--- src/rtl/spm_loader_pkg.sv ---
// Shared types and constants for the FlexPRET scratchpad loader.
// Build option SPM_LOADER_TIMEOUT_EN (see spm_loader_ctrl) adds a run watchdog.
package spm_loader_pkg;

  typedef enum logic [2:0] {
    ST_IDLE,
    ST_CNT_LO,
    ST_CNT_HI,
    ST_DATA,
    ST_WRITE,
    ST_RUN,
    ST_DONE
  } state_e;

  localparam logic [7:0]  CMD_I     = 8'h49;
  localparam logic [7:0]  CMD_D     = 8'h44;
  localparam logic [7:0]  CMD_R     = 8'h52;
  localparam logic [7:0]  CMD_S     = 8'h53;
  localparam logic [31:0] PASS_CODE = 32'd1;

  // Failure codes are small positive values; the top two bits mark non-result traffic.
  function automatic logic is_fail_code(input logic [31:0] v);
    return (v[31:30] == 2'b00) && (v > PASS_CODE);
  endfunction

endpackage

--- src/rtl/spm_loader_ctrl_if.sv ---
// Byte-stream, scratchpad-write and core-control signals between the loader and its neighbours.
interface spm_loader_ctrl_if #(
  parameter int unsigned ADDR_W = 12
);
  logic [7:0]        rx_data;
  logic              rx_valid;
  logic              rx_ready;
  logic              core_reset;
  logic [ADDR_W-1:0] imem_addr;
  logic              imem_enable;
  logic              imem_write;
  logic [31:0]       imem_data_in;
  logic [ADDR_W-1:0] dmem_addr;
  logic              dmem_enable;
  logic [3:0]        dmem_byte_write;
  logic [31:0]       dmem_data_in;
  logic [31:0]       tohost;

  modport master (
    input  rx_data, rx_valid, tohost,
    output rx_ready, core_reset,
    output imem_addr, imem_enable, imem_write, imem_data_in,
    output dmem_addr, dmem_enable, dmem_byte_write, dmem_data_in
  );

  modport slave (
    output rx_data, rx_valid, tohost,
    input  rx_ready, core_reset,
    input  imem_addr, imem_enable, imem_write, imem_data_in,
    input  dmem_addr, dmem_enable, dmem_byte_write, dmem_data_in
  );
endinterface

--- src/rtl/spm_word_packer.sv ---
// Assembles little-endian 32-bit words from a byte stream; word_valid_o pulses the cycle after byte 4.
module spm_word_packer (
  input  logic        clk,
  input  logic        reset,
  input  logic        clr_i,
  input  logic        byte_valid_i,
  input  logic [7:0]  byte_i,
  output logic        last_o,
  output logic [31:0] word_o,
  output logic        word_valid_o
);
  logic [1:0]  cnt_q;
  logic [31:0] shift_q;
  logic        valid_q;

  always_ff @(posedge clk) begin
    if (!reset || clr_i) begin
      cnt_q   <= '0;
      shift_q <= '0;
      valid_q <= 1'b0;
    end else begin
      valid_q <= byte_valid_i && (cnt_q == 2'd3);
      if (byte_valid_i) begin
        shift_q <= {byte_i, shift_q[31:8]};
        cnt_q   <= cnt_q + 2'd1;
      end
    end
  end

  assign last_o       = (cnt_q == 2'd3);
  assign word_o       = shift_q;
  assign word_valid_o = valid_q;
endmodule

--- src/rtl/spm_loader_ctrl.sv ---
// Loads FlexPRET ISPM/DSPM from a byte stream, runs the core and latches pass/fail.
// Define SPM_LOADER_TIMEOUT_EN to add a MAX_CYCLES run watchdog.
module spm_loader_ctrl
  import spm_loader_pkg::*;
#(
  parameter int unsigned ADDR_W     = 12,
  parameter int unsigned DEPTH      = 4096,
  parameter int unsigned MAX_CYCLES = 10000
) (
  input  logic               clk,
  input  logic               reset,
  spm_loader_ctrl_if.master  bus,
  output logic               busy_o,
  output logic               passed_o,
  output logic               failed_o,
  output logic [31:0]        fail_code_o,
  output logic               timeout_o,
  output logic               cmd_err_o
);
  state_e            state_q, state_d;
  logic              sel_dmem_q, sel_dmem_d;
  logic [7:0]        cnt_lo_q, cnt_lo_d;
  logic [15:0]       cnt_q, cnt_d;
  logic [ADDR_W-1:0] idx_q, idx_d;
  logic              first_q, first_d;
  logic              passed_q, passed_d, failed_q, failed_d;
  logic              timeout_q, timeout_d, cmd_err_q, cmd_err_d;
  logic [31:0]       fail_code_q, fail_code_d;
`ifdef SPM_LOADER_TIMEOUT_EN
  logic [31:0]       cyc_q, cyc_d;
`endif

  logic        accept, pk_clr, pk_last, pk_valid, wr_i, wr_d;
  logic [31:0] pk_word;
  logic [15:0] cnt_n;

  assign accept = bus.rx_valid && bus.rx_ready;
  assign cnt_n  = {bus.rx_data, cnt_lo_q};

  spm_word_packer u_packer (
    .clk          (clk),
    .reset        (reset),
    .clr_i        (pk_clr),
    .byte_valid_i (accept && (state_q == ST_DATA)),
    .byte_i       (bus.rx_data),
    .last_o       (pk_last),
    .word_o       (pk_word),
    .word_valid_o (pk_valid)
  );

  always_ff @(posedge clk) begin
    if (!reset) begin
      state_q     <= ST_IDLE;
      sel_dmem_q  <= 1'b0;
      cnt_lo_q    <= '0;
      cnt_q       <= '0;
      idx_q       <= '0;
      first_q     <= 1'b0;
      passed_q    <= 1'b0;
      failed_q    <= 1'b0;
      timeout_q   <= 1'b0;
      cmd_err_q   <= 1'b0;
      fail_code_q <= '0;
`ifdef SPM_LOADER_TIMEOUT_EN
      cyc_q       <= '0;
`endif
    end else begin
      state_q     <= state_d;
      sel_dmem_q  <= sel_dmem_d;
      cnt_lo_q    <= cnt_lo_d;
      cnt_q       <= cnt_d;
      idx_q       <= idx_d;
      first_q     <= first_d;
      passed_q    <= passed_d;
      failed_q    <= failed_d;
      timeout_q   <= timeout_d;
      cmd_err_q   <= cmd_err_d;
      fail_code_q <= fail_code_d;
`ifdef SPM_LOADER_TIMEOUT_EN
      cyc_q       <= cyc_d;
`endif
    end
  end

  always_comb begin
    state_d     = state_q;
    sel_dmem_d  = sel_dmem_q;
    cnt_lo_d    = cnt_lo_q;
    cnt_d       = cnt_q;
    idx_d       = idx_q;
    first_d     = first_q;
    passed_d    = passed_q;
    failed_d    = failed_q;
    timeout_d   = timeout_q;
    cmd_err_d   = cmd_err_q;
    fail_code_d = fail_code_q;
    pk_clr      = 1'b0;
`ifdef SPM_LOADER_TIMEOUT_EN
    cyc_d       = cyc_q;
`endif
    unique case (state_q)
      ST_IDLE, ST_DONE: if (accept) begin
        case (bus.rx_data)
          CMD_I: begin sel_dmem_d = 1'b0; state_d = ST_CNT_LO; end
          CMD_D: begin sel_dmem_d = 1'b1; state_d = ST_CNT_LO; end
          CMD_R: begin
            state_d     = ST_RUN;
            first_d     = 1'b1;
            passed_d    = 1'b0;
            failed_d    = 1'b0;
            timeout_d   = 1'b0;
            fail_code_d = '0;
`ifdef SPM_LOADER_TIMEOUT_EN
            cyc_d       = '0;
`endif
          end
          default: cmd_err_d = 1'b1;
        endcase
      end
      ST_CNT_LO: if (accept) begin
        cnt_lo_d = bus.rx_data;
        state_d  = ST_CNT_HI;
      end
      ST_CNT_HI: if (accept) begin
        if (cnt_n == 16'd0) begin
          state_d = ST_IDLE;
        end else if (32'(cnt_n) > DEPTH) begin
          cmd_err_d = 1'b1;
          state_d   = ST_IDLE;
        end else begin
          cnt_d   = cnt_n;
          idx_d   = '0;
          pk_clr  = 1'b1;
          state_d = ST_DATA;
        end
      end
      ST_DATA: if (accept && pk_last) state_d = ST_WRITE;
      ST_WRITE: begin
        idx_d   = idx_q + ADDR_W'(1);
        state_d = ((16'(idx_q) + 16'd1) == cnt_q) ? ST_IDLE : ST_DATA;
      end
      ST_RUN: begin
        // tohost is ignored in the first RUN cycle while the core leaves reset.
        first_d = 1'b0;
`ifdef SPM_LOADER_TIMEOUT_EN
        cyc_d   = cyc_q + 32'd1;
`endif
        if (!first_q && bus.tohost == PASS_CODE) begin
          passed_d = 1'b1;
          state_d  = ST_DONE;
        end else if (!first_q && is_fail_code(bus.tohost)) begin
          failed_d    = 1'b1;
          fail_code_d = bus.tohost;
          state_d     = ST_DONE;
`ifdef SPM_LOADER_TIMEOUT_EN
        end else if (cyc_d > MAX_CYCLES) begin
          timeout_d   = 1'b1;
          failed_d    = 1'b1;
          fail_code_d = '0;
          state_d     = ST_DONE;
`endif
        end else if (accept && bus.rx_data == CMD_S) begin
          state_d = ST_DONE;
        end
      end
      default: state_d = ST_IDLE;
    endcase
  end

  assign wr_i = (state_q == ST_WRITE) && pk_valid && !sel_dmem_q;
  assign wr_d = (state_q == ST_WRITE) && pk_valid &&  sel_dmem_q;

  assign bus.rx_ready        = (state_q != ST_WRITE);
  assign bus.core_reset      = (state_q != ST_RUN);
  assign bus.imem_enable     = wr_i;
  assign bus.imem_write      = wr_i;
  assign bus.imem_addr       = wr_i ? idx_q : '0;
  assign bus.imem_data_in    = wr_i ? pk_word : '0;
  assign bus.dmem_enable     = wr_d;
  assign bus.dmem_byte_write = wr_d ? 4'hF : 4'h0;
  assign bus.dmem_addr       = wr_d ? idx_q : '0;
  assign bus.dmem_data_in    = wr_d ? pk_word : '0;

  assign busy_o      = (state_q != ST_IDLE) && (state_q != ST_DONE);
  assign passed_o    = passed_q;
  assign failed_o    = failed_q;
  assign fail_code_o = fail_code_q;
  assign timeout_o   = timeout_q;
  assign cmd_err_o   = cmd_err_q;
endmodule
--- src/flat_wrapper.sv ---
// flat-port wrapper written by rule: the top's interface ports become plain ports
module spm_loader_ctrl_flat import spm_loader_pkg::*;
#(
  parameter int unsigned ADDR_W     = 12,
  parameter int unsigned DEPTH      = 4096,
  parameter int unsigned MAX_CYCLES = 10000
)
  (clk, reset, busy_o, passed_o, failed_o, fail_code_o, timeout_o, cmd_err_o, bus_rx_data, bus_rx_valid, bus_tohost, bus_rx_ready, bus_core_reset, bus_imem_addr, bus_imem_enable, bus_imem_write, bus_imem_data_in, bus_dmem_addr, bus_dmem_enable, bus_dmem_byte_write, bus_dmem_data_in);
  spm_loader_ctrl_if #(.ADDR_W(ADDR_W)) bus_i ();
  input  logic clk;
  input  logic reset;
  output logic busy_o;
  output logic passed_o;
  output logic failed_o;
  output logic [31:0] fail_code_o;
  output logic timeout_o;
  output logic cmd_err_o;
  input wire logic [$bits(bus_i.rx_data)-1:0] bus_rx_data;
  input wire logic [$bits(bus_i.rx_valid)-1:0] bus_rx_valid;
  input wire logic [$bits(bus_i.tohost)-1:0] bus_tohost;
  output wire logic [$bits(bus_i.rx_ready)-1:0] bus_rx_ready;
  output wire logic [$bits(bus_i.core_reset)-1:0] bus_core_reset;
  output wire logic [$bits(bus_i.imem_addr)-1:0] bus_imem_addr;
  output wire logic [$bits(bus_i.imem_enable)-1:0] bus_imem_enable;
  output wire logic [$bits(bus_i.imem_write)-1:0] bus_imem_write;
  output wire logic [$bits(bus_i.imem_data_in)-1:0] bus_imem_data_in;
  output wire logic [$bits(bus_i.dmem_addr)-1:0] bus_dmem_addr;
  output wire logic [$bits(bus_i.dmem_enable)-1:0] bus_dmem_enable;
  output wire logic [$bits(bus_i.dmem_byte_write)-1:0] bus_dmem_byte_write;
  output wire logic [$bits(bus_i.dmem_data_in)-1:0] bus_dmem_data_in;
  assign bus_i.rx_data = bus_rx_data;
  assign bus_i.rx_valid = bus_rx_valid;
  assign bus_i.tohost = bus_tohost;
  assign bus_rx_ready = bus_i.rx_ready;
  assign bus_core_reset = bus_i.core_reset;
  assign bus_imem_addr = bus_i.imem_addr;
  assign bus_imem_enable = bus_i.imem_enable;
  assign bus_imem_write = bus_i.imem_write;
  assign bus_imem_data_in = bus_i.imem_data_in;
  assign bus_dmem_addr = bus_i.dmem_addr;
  assign bus_dmem_enable = bus_i.dmem_enable;
  assign bus_dmem_byte_write = bus_i.dmem_byte_write;
  assign bus_dmem_data_in = bus_i.dmem_data_in;
  spm_loader_ctrl #(.ADDR_W(ADDR_W), .DEPTH(DEPTH), .MAX_CYCLES(MAX_CYCLES)) u_core (.clk(clk), .reset(reset), .bus(bus_i), .busy_o(busy_o), .passed_o(passed_o), .failed_o(failed_o), .fail_code_o(fail_code_o), .timeout_o(timeout_o), .cmd_err_o(cmd_err_o));
endmodule
--- config.mk ---
export PLATFORM = ihp-sg13g2
export DESIGN_NAME = spm_loader_ctrl_flat
export DESIGN_NICKNAME = d
export VERILOG_FILES = /design/src/rtl/spm_loader_pkg.sv /design/src/rtl/spm_loader_ctrl_if.sv /design/src/rtl/spm_word_packer.sv /design/src/rtl/spm_loader_ctrl.sv /design/src/flat_wrapper.sv
export SDC_FILE = /design/constraint.sdc
export NUM_CORES = 1
export LEC_CHECK = 0
export BUFFER_PORTS_ARGS = -buffer_cell sg13g2_buf_4
export CORE_MARGIN = 20
export CORE_UTILIZATION = 59
export DETAILED_ROUTE_END_ITERATION = 7
export PLACE_DENSITY = 0.85
export SLEW_MARGIN = 20
export SYNTH_ARGS = -nofsm -noshare
export SYNTH_HDL_FRONTEND = slang
export SYNTH_SLANG_ARGS = --single-unit
--- constraint.sdc ---
create_clock -name clk -period 3.37 [get_ports clk]
set_input_delay 0.5055 -clock clk [delete_from_list [all_inputs] [get_ports clk]]
set_output_delay 0.5055 -clock clk [all_outputs]
set_load 0.05 [all_outputs]
==> impl_metrics.yaml, run 1 <==
clock_tree:
  clk_path_buf_depth: 2
  cts_root_buffer: "buf_4"
  cts.sinks: 111
  numCtsBuffers: 17
  cts_resized: 0
  clk_pin_slew_ps: 40
  clkLatencyLatePin_ps: 340
  cts_tree: "done"
  htree_levels: 4
  postCtsHoldBufs: 0
  cts_setup_buffers: 0
placed_design:
  io_buffers: 175
  dpl.hpwl_mm: 20.79
  gp_congestion: 0.6040
  pre_cts_slack_ps: 1105
sta:
  setup_viol: 0
  max-slew-margin-rel_pct: 87.18
  fin_ws_ps: 729.8
  drv_fanout: 1
  slew_viol_final: 0
  hold_viol_final: 0
  clock.fmax_mhz: 378.8
  finalSetupTns_ps: 0
  skew_ps: 4.563
  fin_crit_sh_pct: 78.35
  period_needed_ps: 2640
  tightest_slew_ps: 321.4
  rsz0062_at_grt: "false"
drt:
  drtAntennaViolNets: 0
  viasPerCell: 5.619
  drt-initial-drc-count: 285
  vias: 5602
  wl_mm: 25.01
  firstDrtPassIters: 4
  drc: 0
  wl_per_cell_um: 25.09
worst_setup_path:
  crit_fanout: 8
  start_kind: "flip-flop"
  cp.required_ps: 2860
  cp-end-kind: "output pin"
  cp.arrival_ps: 2130
  critPathKind: "reg2out"
yosys:
  yosys_warnings: 1
  synth-seq-cells: 111
  synth_area_per_cell_um2: 16.13
  synth_most_common_cell: "and2_1"
  synth_flop_cell: "dfrbpq_1"
  synth.top_cells.by_area: "dfrbpq_1 48%, and2_1 9.5%, nand2_1 5.1%, a21oi_2 3.7%, a22oi_1 3.1%"
  ys_types: 39
  synthesis.area_mm2: 0.01130
  syn_inst: 701
  synthTopCellsByCount: "118 x and2_1, 111 x dfrbpq_1, 80 x nand2_1"
  yosysSeqAreaShare_pct: 48.11
  synthDominantCellAreaShare_pct: 48.11
  yosysTopAreaCell: "dfrbpq_1"
final_layout:
  fill_cells: 724
  antenna_cells: 0
  final_nets: 1041
  area_delta_synth_final_pct: 29.58
  drive_gt1_share_pct: 23.27
floorplan:
  dieArea_mm2: 0.03183
  ios: 177
  fp-row-count: 35
  nWellTaps: 0
  start_util_pct: 61.81
  coreArea_mm2: 0.01829
  die_w_um: 178.4
  die_h_um: 178.4
grt:
  grt_pass1_vias: 5763
  grt_usage_pct: 10.55
  antenna_found_initial: 0
  grt_pass1_wl_mm: 38.63
  grt_overflow: 0
  grt_start_max_net_pins: 17
run:
  drv_cap: 0
hold_path:
  hold_path.class: "reg2reg"
power:
  power_density_mw_per_mm2: 191.0
  p_total_uw: 2798
  ir_drop_mv: 3.400
  power_leakage_uw: 0.3391
outcome:
  run_status: "complete, but fails checks"
  violations: "max-fanout violations"
[cell families (layout without fill, tap and decap cells)]
family | Yosys count | after routing | share of synthesized area [%]
mux | 19 | 19 | 3.050
xor+xnor | 16 | 16 | 2.055
simple gates | 316 | 316 | 24.93
buf+inv | 114 | 300 | 9.536
compound gates | 123 | 123 | 12.19
flops | 111 | 111 | 48.11
other cells | 2 | 112 | 0.1284
[cell type report]
cell class	count	area [µm²]	area share, %
Timing Repair Buffer	231	2947	20.12
Clock inverter	1	5.443	0.03716
Multi-Input combinational cell	474	4774	32.59
Inverter	51	279.4	1.908
Tie cell	112	812.9	5.549
Clock buffer	17	391.9	2.676
Sequential cell	111	5438	37.12
[flip-flops by register name, summed over array words and instances, names as in the netlist]
name,count
u_core.cnt_q,16
u_core.u_packer.cnt_q,2
u_core.sel_dmem_q,1
u_core.first_q,1
u_core.u_packer.word_valid_o,1
u_core.passed_o,1
u_core.idx_q,12
u_core.state_q,3
u_core.u_packer.word_o,32
u_core.fail_code_o,32
u_core.cmd_err_o,1
u_core.failed_o,1
u_core.cnt_lo_q,8
[power by group]
part	internal [µW]	switching (µW)	total [µW]
combinational	104	183	288
clock	359	301	661
sequential	1830	22.9	1850
[layout by cell type, fill, tap and decap left out]
master / instances
a21o_1: 4
a21oi_1: 29
a21oi_2: 29
a221oi_1: 6
a22oi_1: 32
and2_1: 118
and2_2: 1
and3_1: 3
and4_1: 1
buf_1: 56
buf_4: 176
buf_8: 16
dfrbpq_1: 111
inv_1: 51
inv_2: 1
mux2_1: 19
nand2_1: 80
nand2_2: 2
nand2b_1: 6
nand3_1: 13
nand3b_1: 4
nand4_1: 11
nor2_1: 26
nor2_2: 3
nor2b_1: 2
nor3_1: 20
nor3_2: 2
nor4_1: 14
nor4_2: 2
o21ai_1: 23
or2_1: 4
or3_1: 3
or4_1: 1
tiehi: 111
tielo: 1
xnor2_1: 10
xor2_1: 6
[metal layers]
metal / vias up / GRT usage [%] / share of wire [%] / wire [µm]
Metal1: 2892 / - / - / -
Metal2: 2509 / 26.61 / 50 / 12600
Metal3: 201 / 16.55 / 46 / 11400
Metal4: 0 / 0.1718 / 4.1 / 1015
Metal5: - / 0 / 0 / 0
[critical path: stages (launching register included)]
cell	delay, ps
dfrbpq_1	240
nor2_1	170
and2_1	190
inv_2	50
nor3_1	230
buf_1	210
buf_1	160
buf_1	130
buf_1	160
and2_1	130
buf_4	130
[per-stage QoR]
stage / util [%] / hold slack, ps / area, µm² / cells
6_report: 80.09 / 278.7 / 14650 / 997
5_1_grt: 80.09 / 294.2 / 14650 / 997
4_1_cts: 80.09 / 279.9 / 14650 / 997
3_5_place_dp: 77.92 / 268.1 / 14250 / 979
3_3_place_gp: 77.92 / 261.4 / 14250 / 979
2_1_floorplan: - / 252.3 / 12100 / 811
[path summary, 6_finish.rpt]
| kind | endpoint | slack [ps] | depth (start not counted) | startpoint |
|---|---|---|---|---|
| hold / removal | u_core.cnt_q[15] | 280 | 1 | u_core.cnt_q[15] |
| setup / recovery | bus_imem_data_in[28] | 730 | 10 | u_core.state_q[1] |
| setup reg to reg | u_core.u_packer.word_o[30] | 1460 | 9 | u_core.cnt_lo_q[7] |
| hold reg to reg | u_core.cnt_q[15] | 280 | 1 | u_core.cnt_q[15] |
No activity file was read; power rests on OpenSTA's default activity.
==> inputs of run 2 (changes only) <==
- CORE_UTILIZATION: 59 -> 49
- PLACE_DENSITY: 0.85 -> 0.74
- clock period: 3.37 -> 2.28 ns (I/O delays scaled with it)
==> impl_metrics.yaml, run 2 (synthesis gave the netlist of run 1 again) <==
outcome:
  run_status: "complete, but fails checks"
  violations: "max-fanout violations"
floorplan:
  die_h_um: 191.9
  dieArea_mm2: 0.03682
  ios: 177
  die_w_um: 191.9
  nWellTaps: 0
  coreArea_mm2: 0.02236
  fp-row-count: 39
  start_util_pct: 50.55
worst_setup_path:
  cp-end-kind: "output pin"
  worstReg2RegStart: "u_core.idx_q[6]"
  cpPeakStageDelay_ps: 230
  r2r_slack_ps: 590
  crit_path_top_delay_cell: "dfrbpq_1"
  cp.arrival_ps: 1720
  ff2ff_path_depth: 7
  start_kind: "flip-flop"
  timing.rr.end: "u_core.state_q[0]"
  crit_fanout: 8
  critPathKind: "reg2out"
  crit_chain: "nor2_1 > and2_1 > inv_2 > nor3_1 > buf_1 > buf_1 > and2_1 > buf_4"
  cp.required_ps: 1940
final_layout:
  drive_gt1_share_pct: 23.25
  final_nets: 1042
  final_common_cell: "buf_4"
  area_delta_synth_final_pct: 32.81
  mostFrequentLayoutCells: "175 x buf_4, 118 x and2_1, 111 x dfrbpq_1, 111 x tiehi, 80 x nand2_1"
  antenna_cells: 0
drt:
  drtAntennaViolNets: 0
  drt-initial-drc-count: 235
  firstDrtPassIters: 4
  wl_per_cell_um: 24.06
  wl_mm: 24.01
  viasPerCell: 5.481
  vias: 5470
  drc: 0
hold_path:
  min_to: "u_core.fail_code_o[13]"
  min-delay-start: "bus_tohost[13]"
  hold_depth: 3
  hold_path.class: "in2reg"
power:
  clock_power_share_pct: 33.3
  comb_power_share_pct: 8.8
  p_sw_uw: 809.1
  p_sw_share_pct: 17.14
  p_int_uw: 3912
  ir_drop_mv: 9.976
  power_density_mw_per_mm2: 314.5
  share_seq_of_total_power_pct: 57.9
  power_leakage_uw: 0.5706
sta:
  hold_viol_final: 0
  max-slew-margin-rel_pct: 79.45
  slew_viol_final: 0
  clock.fmax_mhz: 485.4
  fin_ws_ps: 219.9
  fin_crit_sh_pct: 90.35
  setup_viol: 0
  tightest_slew_ps: 515.3
  drv_fanout: 1
  skew_ps: 7.085
  finalSetupTns_ps: 0
  period_needed_ps: 2060
  holdWs_ps: 226.2
  rsz0062_at_grt: "false"
clock_tree:
  clk_pin_slew_ps: 30
  cts_tree: "done"
  cts_root_buffer: "buf_8"
  numCtsBuffers: 17
  htree_levels: 4
  clkLatencyLatePin_ps: 300
  postCtsHoldBufs: 0
  cts_setup_buffers: 0
  cts_resized: 0
  cts.sinks: 111
  clk_path_buf_depth: 2
grt:
  grt_pass1_wl_mm: 37.02
  grt_start_max_net_pins: 17
  grt_usage_pct: 8.713
  antenna_found_initial: 0
  grt_pass1_vias: 5603
  grt_overflow: 0
placed_design:
  pre_cts_slack_ps: 324.4
  gp_congestion: 0.5944
  io_buffers: 175
  dpl.hpwl_mm: 20.21
run:
  drv_cap: 0
-- run 2: worst max path at each step --
stage | startpoint | end | slack (ps)
finish | u_core.state_q[1] | bus_imem_data_in[17] | 220
global route | u_core.state_q[1] | bus_imem_data_in[17] | 10
CTS | u_core.state_q[1] | bus_imem_data_in[17] | 180
detailed placement | bus_tohost[14] | u_core.fail_code_o[9] | 320
global placement | bus_tohost[14] | u_core.fail_code_o[11] | 410
floorplan | u_core.state_q[1] | bus_dmem_addr[10] | 560
-- run 2: cell type report --
| type | instances | area (µm²) |
|---|---|---|
| Clock buffer | 17 | 749.3 |
| Clock inverter | 1 | 5.443 |
| Fill cell | 1088 | 7348 |
| Inverter | 51 | 279.4 |
| Multi-Input combinational cell | 474 | 4774 |
| Sequential cell | 111 | 5438 |
| Tie cell | 112 | 812.9 |
| Timing Repair Buffer | 232 | 2954 |
-- run 2: routing by layer --
metal	GRT usage [%]	wire, µm
Metal2	21.22	11920
Metal3	14.08	11100
Metal4	0.3790	994
Metal5	0	0
-- run 2: critical path, delay by kind of cell (launching register included) --
kind	cells	cell delay [ps]
buffers and inverters	4	570
flip-flops	1	230
AND/OR/NAND/NOR	4	620
-- run 2: power by group through the flow --
stage / registers, µW / clock network [µW] / logic (µW)
2_1_floorplan: 2770 / 0 / 278
3_3_place_gp: 2760 / 0 / 402
3_5_place_dp: 2760 / 0 / 409
4_1_cts: 2730 / 1600 / 412
5_1_grt: 2740 / 1660 / 452
6_report: 2740 / 1570 / 415
-- run 2: per-stage QoR --
stage / instance area (µm²) / std cells / total power [µW] / util, %
final: 15010 / 998 / 4721 / 67.14
after global routing: 15010 / 998 / 4850 / 67.14
after CTS: 15010 / 998 / 4750 / 67.14
after detailed placement: 14260 / 980 / 3170 / 63.76
after global placement: 14260 / 980 / 3161 / 63.76
after floorplan: 12100 / 811 / 3045 / -
==> inputs of run 3 (changes only) <==
- CORE_UTILIZATION: 49 -> 37
- PLACE_DENSITY: 0.74 -> 0.58
==> impl_metrics.yaml, run 3 (synthesis gave the netlist of run 1 again) <==
final_layout:
  final_common_cell: "buf_4"
  mostFrequentLayoutCells: "175 x buf_4, 118 x and2_1, 111 x dfrbpq_1, 111 x tiehi, 80 x nand2_1"
  utilization_pct: 50.96
  instances_no_fill: 1001
  final_nets: 1045
  area_delta_synth_final_pct: 33.63
  drive_gt1_share_pct: 23.88
  antenna_cells: 0
grt:
  use_metal2_pct: 17.15
  grt_usage_pct: 7.334
  top_usage_layer: "Metal2"
  metal4_usage_pct: 0
  grt_overflow: 0
  grt_start_max_net_pins: 17
  metal3_usage_pct: 12.64
  antenna_found_initial: 0
  grt_pass1_wl_mm: 38.32
  grt_pass1_vias: 5769
drt:
  wl_mm: 24.92
  drc: 0
  vias: 5348
  drtAntennaViolNets: 0
  firstDrtPassIters: 4
  drt-initial-drc-count: 264
  wl_per_cell_um: 24.89
  viasPerCell: 5.343
clock_tree:
  cts.sinks: 111
  cts_resized: 0
  cts_tree: "done"
  cts_setup_buffers: 0
  clk_path_buf_depth: 2
  htree_levels: 4
  postCtsHoldBufs: 0
  cts_root_buffer: "buf_8"
  clk_pin_slew_ps: 30
  clkLatencyLatePin_ps: 300
  numCtsBuffers: 17
outcome:
  run_status: "complete, but fails checks"
  violations: "max-fanout violations"
worst_setup_path:
  r2r_slack_ps: 560
  start_kind: "flip-flop"
  cp.arrival_ps: 1730
  ff2ff_path_depth: 8
  crit_fanout: 8
  cp-end-kind: "output pin"
  worstReg2RegStart: "u_core.cnt_lo_q[7]"
  critPathKind: "reg2out"
  crit_path_top_delay_cell: "and3_1"
  crit_chain: "nor2_1 > and2_1 > and3_1 > buf_1 > buf_1 > and2_1 > buf_4"
  critPathBufInv: 3
  cp.required_ps: 1940
  cpPeakStageDelay_ps: 250
  critPathTopFamily: "simple AND/OR/NAND/NOR gates"
  timing.rr.end: "u_core.u_packer.word_o[10]"
sta:
  drv_fanout: 1
  fin_crit_sh_pct: 90.78
  skew_ps: 4.543
  hold_viol_final: 0
  rsz0062_at_grt: "false"
  max-slew-margin-rel_pct: 80.62
  slew_viol_final: 0
  fin_ws_ps: 210.1
  finalSetupTns_ps: 0
  tightest_slew_ps: 486.1
  period_needed_ps: 2070
  setup_viol: 0
  clock.fmax_mhz: 483.1
power:
  power_density_mw_per_mm2: 314.5
  power_leakage_uw: 1.002
  p_total_uw: 4751
  ir_drop_mv: 8.878
floorplan:
  ios: 177
  start_util_pct: 38.14
  nWellTaps: 0
  die_w_um: 214.8
  fp-row-count: 45
  dieArea_mm2: 0.04613
  die_h_um: 214.8
  coreArea_mm2: 0.02964
placed_design:
  pre_cts_slack_ps: 363.3
  post-place-cells: 983
  io_buffers: 175
  dpl.hpwl_mm: 20.67
  gp_congestion: 0.5640
run:
  drv_cap: 0
hold_path:
  min_to: "u_core.fail_code_o[25]"
  hold_path.class: "in2reg"
  hold_depth: 3
  min-delay-start: "bus_tohost[25]"
run 3: worst max path at each step:
stage | start | endpoint | slack, ps | depth (start not counted)
2_1_floorplan | u_core.state_q[1] | bus_dmem_addr[10] | 560 | 8
3_3_place_gp | bus_tohost[29] | u_core.fail_code_o[12] | 410 | 10
3_5_place_dp | bus_rx_data[0] | u_core.u_packer.word_o[10] | 360 | 9
4_1_cts | u_core.state_q[1] | bus_imem_addr[10] | 140 | 8
5_1_grt | u_core.state_q[1] | bus_dmem_data_in[30] | 9 | 7
6_report | u_core.state_q[1] | bus_dmem_data_in[28] | 210 | 7
run 3: layer usage:
layer	up-vias	share of wire (%)	routed length (µm)
Metal2	2377	49	12330
Metal4	0	2.0	503
Metal5	-	0	0
Metal3	73	48	12080
Metal1	2898	-	-
run 3: report_power, final:
| group | total, µW | internal, µW | switching [µW] |
|---|---|---|---|
| combinational | 419 | 156 | 262 |
| clock | 1600 | 1050 | 544 |
| sequential | 2740 | 2710 | 30.2 |
run 3: layout make-up:
type,count,area [µm²]
Clock inverter,1,5.443
Sequential cell,111,5438
Timing Repair Buffer,235,3046
Tie cell,112,812.9
Inverter,51,279.4
Multi-Input combinational cell,474,4774
Fill cell,1748,14530
Clock buffer,17,749.3
run 3: worst reg2reg max path: cells and delay by family (launching register included):
kind                   cells  stage delay, ps
DFF                        1             200
muxes                      1             180
AOI/OAI and AO/OA          1              60
buffers and inverters      1             260
and+or+nand+nor            5             890
run 3: through the flow:
step / hold slack [ps] / cell area [µm²]
global placement: 263.8 / 14350
finish: 220.3 / 15100
floorplan: 252.3 / 12100
detailed placement: 266.3 / 14350
global route: 182.1 / 15100
CTS: 192.4 / 15100
